### config.mk
export PLATFORM = asap7
export DESIGN_NAME = ecc_sram_corrector
export DESIGN_NICKNAME = d
export VERILOG_FILES = /design/src/rtl/ecc_sram_corrector_pkg.sv /design/src/rtl/ecc_sram_corrector_loc_map.sv /design/src/rtl/ecc_sram_corrector.sv
export SDC_FILE = /design/constraint.sdc
export NUM_CORES = 1
export LEC_CHECK = 0
export ABC_AREA = 1
export BUFFER_PORTS_ARGS = -buffer_cell BUFx3_ASAP7_75t_R
export CORE_ASPECT_RATIO = 0.7
export CORE_MARGIN = 2
export CORE_UTILIZATION = 58
export CORNER = TC
export DETAILED_ROUTE_END_ITERATION = 7
export HOLD_SLACK_MARGIN = 15.0
export MAX_ROUTING_LAYER = M5
export PLACE_DENSITY_LB_ADDON = 0.3
export SLEW_MARGIN = 30
export SYNTH_ARGS = -nofsm -noshare
export SYNTH_HDL_FRONTEND = slang
export SYNTH_SLANG_ARGS = --single-unit
### constraint.sdc
# times in ps, capacitances in fF
create_clock -name clk -period 380 [get_ports clk]
set_input_delay 76 -clock clk [delete_from_list [all_inputs] [get_ports clk]]
set_output_delay 76 -clock clk [all_outputs]
set_load 10 [all_outputs]
### src/rtl/ecc_sram_corrector_pkg.sv
// Shared constants and types for the page ECC write-back corrector.
// Segment geometry, SRAM base addresses, decoder codes and FSM states.
package ecc_sram_corrector_pkg;

   localparam int SEG_LEN = 172;
   localparam int NSEG    = 3;
   localparam int FLAG_LO = 160;
   localparam int FLAG_HI = 163;
   localparam int TAIL_LO = 164;

   localparam logic [8:0] SEG0_BASE = 9'd0;
   localparam logic [8:0] SEG1_BASE = 9'd172;
   localparam logic [8:0] SEG2_BASE = 9'd344;
   localparam logic [8:0] TAIL_BASE = 9'd504;

   typedef enum logic [1:0] {
      CODE_NONE = 2'b00,
      CODE_ONE  = 2'b01,
      CODE_TWO  = 2'b10,
      CODE_UNC  = 2'b11
   } code_e;

   typedef enum logic [3:0] {
      ST_IDLE,
      ST_LOAD,
      ST_RD0,
      ST_WT0,
      ST_WR0,
      ST_RD1,
      ST_WT1,
      ST_WR1,
      ST_FIN
   } state_e;

   typedef struct packed {
      logic [1:0] seg;
      code_e      code;
      logic [7:0] loc0;
      logic [7:0] val0;
      logic [7:0] loc1;
      logic [7:0] val1;
   } pend_t;

endpackage

### src/rtl/ecc_sram_corrector_loc_map.sv
// Maps (segment, symbol location) to a page-buffer address.
// Ports: seg, loc in; valid (byte is writable), is_flag, adrs out.
module ecc_sram_corrector_loc_map
   import ecc_sram_corrector_pkg::*;
(
   input  logic [1:0] seg,
   input  logic [7:0] loc,
   output logic       valid,
   output logic       is_flag,
   output logic [8:0] adrs
);

   logic [8:0] loc9;

   assign loc9 = {1'b0, loc};

   // Segment 2 holds the flag bytes in the middle; the
   // data after them lives in the tail of the buffer.
   always_comb begin
      valid   = 1'b0;
      is_flag = 1'b0;
      adrs    = '0;
      unique case (seg)
         2'd0: begin
            if (loc9 < 9'(SEG_LEN)) begin
               valid = 1'b1;
               adrs  = SEG0_BASE + loc9;
            end
         end
         2'd1: begin
            if (loc9 < 9'(SEG_LEN)) begin
               valid = 1'b1;
               adrs  = SEG1_BASE + loc9;
            end
         end
         2'd2: begin
            if (loc9 < 9'(FLAG_LO)) begin
               valid = 1'b1;
               adrs  = SEG2_BASE + loc9;
            end else if (loc9 <= 9'(FLAG_HI)) begin
               is_flag = 1'b1;
            end else if (loc9 < 9'(SEG_LEN)) begin
               valid = 1'b1;
               adrs  = TAIL_BASE + loc9 - 9'(TAIL_LO);
            end
         end
         default: ;
      endcase
   end

endmodule

### src/rtl/ecc_sram_corrector.sv
// RS result write-back: XOR-corrects bad bytes in the 512x8 page SRAM.
// Ports: start/RSdone/RSresults in; SRAM req/gnt bus; corrDone, status out.
module ecc_sram_corrector
   import ecc_sram_corrector_pkg::*;
(
   input  logic        clk,
   input  logic        reset,
   input  logic        start,
   input  logic        RSdone,
   input  logic [33:0] RSresults,
   input  logic        sramGnt,
   input  logic [7:0]  sramDo,
   output logic        sramReq,
   output logic        sramEnable,
   output logic        sramWE,
   output logic [8:0]  sramAdrs,
   output logic [7:0]  sramDi,
   output logic        corrDone,
   output logic [7:0]  status
);

   state_e     state;
   state_e     nstate;
   pend_t      pend;
   logic       pend_full;
   logic [1:0] seg_cnt;
   logic [7:0] rdata_q;
   logic       done_q;
   logic       flag_q;
   logic       ovf_q;
   logic       fix_q;
   logic [2:0] unc_q;

   logic       m0_valid;
   logic       m0_flag;
   logic [8:0] m0_adrs;
   logic       m1_valid;
   logic       m1_flag;
   logic [8:0] m1_adrs;

   logic       has0;
   logic       has1;
   logic       same;
   logic       need0;
   logic       need1;
   logic       flag_hit;
   logic [7:0] wval0;
   logic       wr_fire;
   logic       busy;

   ecc_sram_corrector_loc_map u_map0 (
      .seg     (pend.seg),
      .loc     (pend.loc0),
      .valid   (m0_valid),
      .is_flag (m0_flag),
      .adrs    (m0_adrs)
   );

   ecc_sram_corrector_loc_map u_map1 (
      .seg     (pend.seg),
      .loc     (pend.loc1),
      .valid   (m1_valid),
      .is_flag (m1_flag),
      .adrs    (m1_adrs)
   );

   assign has0 = (pend.code == CODE_ONE) ||
                 (pend.code == CODE_TWO);
   assign has1 = (pend.code == CODE_TWO);

   // Two errors on one symbol collapse into a
   // single write of the combined pattern.
   assign same  = has1 && (pend.loc0 == pend.loc1);
   assign need0 = has0 && m0_valid;
   assign need1 = has1 && !same && m1_valid;
   assign wval0 = same ? (pend.val0 ^ pend.val1)
                       : pend.val0;

   assign flag_hit = (has0 && m0_flag) ||
                     (has1 && m1_flag);

   assign busy   = (state != ST_IDLE) || pend_full;
   assign status = {fix_q, ovf_q, flag_q,
                    unc_q, done_q, busy};

   always_ff @(posedge clk or negedge reset) begin
      if (!reset) begin
         state <= ST_IDLE;
      end else begin
         state <= nstate;
      end
   end

   always_comb begin
      nstate     = state;
      sramReq    = 1'b0;
      sramEnable = 1'b1;
      sramWE     = 1'b0;
      sramAdrs   = '0;
      sramDi     = '0;
      wr_fire    = 1'b0;
      corrDone   = 1'b0;
      unique case (state)
         ST_IDLE: begin
            if (pend_full) nstate = ST_LOAD;
         end
         ST_LOAD: begin
            if (need0)      nstate = ST_RD0;
            else if (need1) nstate = ST_RD1;
            else            nstate = ST_FIN;
         end
         ST_RD0: begin
            sramReq = 1'b1;
            if (sramGnt) begin
               sramEnable = 1'b0;
               sramAdrs   = m0_adrs;
               nstate     = ST_WT0;
            end
         end
         ST_WT0: begin
            sramReq = 1'b1;
            nstate  = ST_WR0;
         end
         ST_WR0: begin
            sramReq = 1'b1;
            if (sramGnt) begin
               sramEnable = 1'b0;
               sramWE     = 1'b1;
               sramAdrs   = m0_adrs;
               sramDi     = rdata_q ^ wval0;
               wr_fire    = 1'b1;
               nstate     = need1 ? ST_RD1 : ST_FIN;
            end
         end
         ST_RD1: begin
            sramReq = 1'b1;
            if (sramGnt) begin
               sramEnable = 1'b0;
               sramAdrs   = m1_adrs;
               nstate     = ST_WT1;
            end
         end
         ST_WT1: begin
            sramReq = 1'b1;
            nstate  = ST_WR1;
         end
         ST_WR1: begin
            sramReq = 1'b1;
            if (sramGnt) begin
               sramEnable = 1'b0;
               sramWE     = 1'b1;
               sramAdrs   = m1_adrs;
               sramDi     = rdata_q ^ pend.val1;
               wr_fire    = 1'b1;
               nstate     = ST_FIN;
            end
         end
         ST_FIN: begin
            corrDone = (pend.seg == 2'd2);
            nstate   = ST_IDLE;
         end
         default: nstate = ST_IDLE;
      endcase
      // Abort still lets this cycle's bus access finish.
      if (start) nstate = ST_IDLE;
   end

   always_ff @(posedge clk or negedge reset) begin
      if (!reset) begin
         pend      <= '0;
         pend_full <= 1'b0;
         seg_cnt   <= '0;
         rdata_q   <= '0;
         done_q    <= 1'b0;
         flag_q    <= 1'b0;
         ovf_q     <= 1'b0;
         fix_q     <= 1'b0;
         unc_q     <= '0;
      end else if (start) begin
         pend_full <= 1'b0;
         seg_cnt   <= '0;
         done_q    <= 1'b0;
         flag_q    <= 1'b0;
         ovf_q     <= 1'b0;
         fix_q     <= 1'b0;
         unc_q     <= '0;
      end else begin
         if (state == ST_FIN) pend_full <= 1'b0;
         if (RSdone) begin
            if (pend_full || seg_cnt == 2'(NSEG)) begin
               ovf_q <= 1'b1;
            end else begin
               pend      <= pend_t'({seg_cnt, RSresults});
               pend_full <= 1'b1;
               seg_cnt   <= seg_cnt + 2'd1;
            end
         end
         if (state == ST_WT0 || state == ST_WT1)
            rdata_q <= sramDo;
         if (state == ST_LOAD) begin
            if (pend.code == CODE_UNC)
               unc_q <= unc_q | (3'b001 << pend.seg);
            if (flag_hit) flag_q <= 1'b1;
         end
         if (wr_fire) fix_q <= 1'b1;
         if (corrDone) done_q <= 1'b1;
      end
   end

endmodule

==> flow_summary_export.csv <==
group,metric,value,unit
setup_path,r2r_slack,70,ps
drt,wl_per_cell,2.06,microns
cells_and_area,n_antenna_cell,0,
power_and_ir_drop,power.leakage,67.8,nW
logic_synthesis,avgSynthCellArea,0.128,sq um
clock_tree,clk_pin_slew,20,ps
cells_and_area,fill_cells,513,
cells_and_area,regArea,22.0,sq um
clock_tree,cts_buffers,9,
logic_synthesis,syn_inst,495,
setup_path,critPathCaptureType,"output port",
outcome,status,"complete, but fails checks",
drt,first_iter_violations,90,
cells_and_area,layout.nets,714,
drt,num_vias,5017,
clock_tree,postCtsHoldBufs,0,
floorplanning,rows,31,
cells_and_area,synthToLayoutAreaGrowth,27.2,%
drt,postRouteAntennaNets,0,
clock_tree,htree_levels,3,
global_routing,grt_max_degree,59,
logic_synthesis,ys_seq_area_frac,0.348,
drt,dr_wl_m4,239,microns
cells_and_area,multi_input_area,36.8,sq um
drt,wl,1.51,mm
outcome,violations,"setup timing",
cells_and_area,final_core_util,0.776,
setup_path,cp.required,304,ps
timing,hold_violations,0,
floorplanning,die_h,12.7,microns
logic_synthesis,synth_seq_cells,58,
timing,finalMaxSlewViolations,0,
min_path,hold_start,"RSresults[8]",
timing,worst_slew_pin_slew,182,ps
global_routing,grt.total_usage,0.116,
power_and_ir_drop,ir_drop,3.30,mV
timing,skew,3.78,ps
setup_path,path_class,"reg -> out",
clock_tree,cts.sinks,58,
logic_synthesis,synth_area,63.1,sq um
timing,fin_ws,-56.9,ps
timing,fmaxAchievable,2.29,GHz
drt,wl_m3,674,microns
setup_path,r2r-start,"pend[15]",
clock_tree,tritoncts,"done",
floorplanning,dieArea,210,sq um
clock_tree,clockBufferDepth,2,
cells_and_area,stdcell_count,733,
placement,hpwlAfterDp,1.16,mm
floorplanning,start_util,0.610,
timing,finalSetupViolCount,17,
setup_path,worst-path-max-fanout,5,
floorplanning,dieWidth,16.5,microns
placement,io_buffers,75,
cells_and_area,drive_gt1_frac,0.350,
drt,drc,0,
floorplanning,core_area,104,sq um
global_routing,grt_pass1_vias,4609,
logic_synthesis,ys_warn_count,1,
timing,maxSlewHeadroom,0.432,
clock_tree,clock_latency,63,ps
drt,m2_length,525,microns
placement,dp.cells,691,
logic_synthesis,synth.distinct_cells,31,
placement,gp_congestion,0.647,
flow_run,cap_violations,0,
drt,drt_pass1_iterations,6,
min_path,hold-path-endpoint,"pend[8]",
drt,viasPerCell,6.84,
timing,timing.final.crit_share,1.15,
clock_tree,clockRootBuffer,"BUFx4",
min_path,min_path_type,"in -> reg",
timing,hold_slack,30.3,ps
timing,grt_setup_unrepaired,"true",
setup_path,arrival,361,ps
timing,fin_tns_setup,-830,ps
setup_path,reg2reg_to,"state[2]",
global_routing,grt_pass1_wl,2.36,mm
timing,period_needed,437,ps
power_and_ir_drop,cellPowerDensity,11700,nW/um^2
setup_path,rr_worst_depth,11,
setup_path,cp-start-kind,"flip-flop",
global_routing,grt-ovfl-total,0,
floorplanning,io-pin-count,76,
min_path,hold_depth,2,
metal layers:
layer / share of wire / vias to the layer above / GRT usage
M7: 0 / - / -
M6: 0 / 0 / -
M1: - / 1880 / -
M2: 0.35 / 2625 / 0.209
M5: 0.047 / 0 / 0.0316
M4: 0.16 / 79 / 0.0352
M3: 0.45 / 433 / 0.162
final cells by class:
class	instances	area share
multi-input combinational	356	0.459
tie	58	0.0316
inverter	54	0.0318
clock buffer	15	0.0234
timing repair buffer	130	0.158
sequential	58	0.274
tap	62	0.0225
state kept, by name, summed over array words and instances, names as in the netlist:
name       cells
fix_q          1
state          4
done_q         1
pend          36
unc_q          3
flag_q         1
seg_cnt        2
rdata_q        8
ovf_q          1
pend_full      1
placed cells by master, fill, tap and decap left out, types with 3 or more instances in the layout:
cell type / count
AND2x2: 15
XOR2x2: 18
OR3x1: 19
AO22x1: 3
NAND2x1: 35
AND3x1: 24
AO21x1: 62
INVx2: 13
AOI21x1: 13
NAND2x2: 6
XNOR2x2: 11
NOR3x1: 3
BUFx10: 4
BUFx6f: 22
BUFx3: 107
DFFASRHQNx1: 58
TIEHIx1: 58
XOR2x1: 6
OA211x2: 4
OAI21x1: 35
OA21x2: 16
NOR2x1: 73
BUFx4: 9
INVx1: 41
Yosys cell counts:
cell type / number / area (sq um)
AND2x2: 16 / 1.40
AND2x4: 1 / 0.146
AND3x1: 24 / 2.10
AO21x1: 62 / 5.42
AO21x2: 2 / 0.204
AO22x1: 3 / 0.394
AOI21x1: 13 / 1.52
AOI22x1: 1 / 0.146
BUFx2: 13 / 0.948
BUFx3: 12 / 1.05
BUFx6f: 1 / 0.146
DFFASRHQNx1: 58 / 22.0
INVx1: 50 / 2.19
INVx2: 4 / 0.233
NAND2x1: 39 / 3.41
NAND2x2: 2 / 0.292
NAND3x1: 2 / 0.321
NOR2x1: 73 / 6.39
NOR3x1: 3 / 0.481
OA211x2: 4 / 0.467
OA21x2: 16 / 1.63
OA22x2: 1 / 0.146
OAI21x1: 35 / 4.08
OAI22x1: 2 / 0.292
OR2x2: 2 / 0.175
OR3x1: 19 / 1.66
TIEHIx1: 1 / 0.0437
XNOR2x1: 1 / 0.175
XNOR2x2: 11 / 1.76
XOR2x1: 6 / 1.05
XOR2x2: 18 / 2.89
cells by family (layout without fill, tap and decap cells):
family / after synthesis / count (layout) / share of synthesized area
simple gates: 181 / 181 / 0.259
compound gates: 139 / 139 / 0.227
buf+inv: 80 / 199 / 0.0723
flops: 58 / 58 / 0.348
xor+xnor: 36 / 36 / 0.0931
other cells: 1 / 58 / 0.000693
power by group:
group          switching (mW)  internal (mW)
clock                  0.0633         0.0912
sequential             0.0559          0.208
combinational           0.263          0.261
worst max-delay path: stages, from the launching register on:
cell and delay (ps):
DFFASRHQNx1 78, INVx1 28, NAND2x1 19, OAI21x1 34, NOR2x1 29, INVx2 18
AND2x4 24, NOR2x1 11, AO21x2 27, BUFx4f 26
metrics by stage:
stage / setup slack [ps] / total power, mW / instance area (sq um)
floorplan: 16.2 / 0.673 / 65.6
global placement: 6.69 / 0.739 / 74.4
detailed placement: -0.568 / 0.746 / 74.4
CTS: -51.6 / 0.933 / 80.0
global route: -66.9 / 0.971 / 80.3
finish: -56.9 / 0.942 / 80.3
worst max-delay path by stage:
| stage | end | slack [ps] | startpoint |
|---|---|---|---|
| floorplan | sramAdrs[6] | 16 | pend[34] |
| global placement | sramDi[0] | 7 | pend[13] |
| detailed placement | sramAdrs[1] | -0.6 | pend[11] |
| CTS | sramDi[5] | -52 | pend[30] |
| global route | sramDi[7] | -67 | pend[14] |
| finish | sramAdrs[1] | -57 | pend[10] |
what timing repair did:
| action | 4_1_cts | 5_1_grt |
|---|---|---|
| setup buffers | 25 | 2 |
| gates cloned | 0 | 0 |
| setup endpoints to repair | 17 | 17 |
| gates resized for setup | 47 | 4 |
| pin swaps | 27 | 5 |
| hold endpoints to repair | 0 | 0 |
Power figures use the tool's default switching activity.
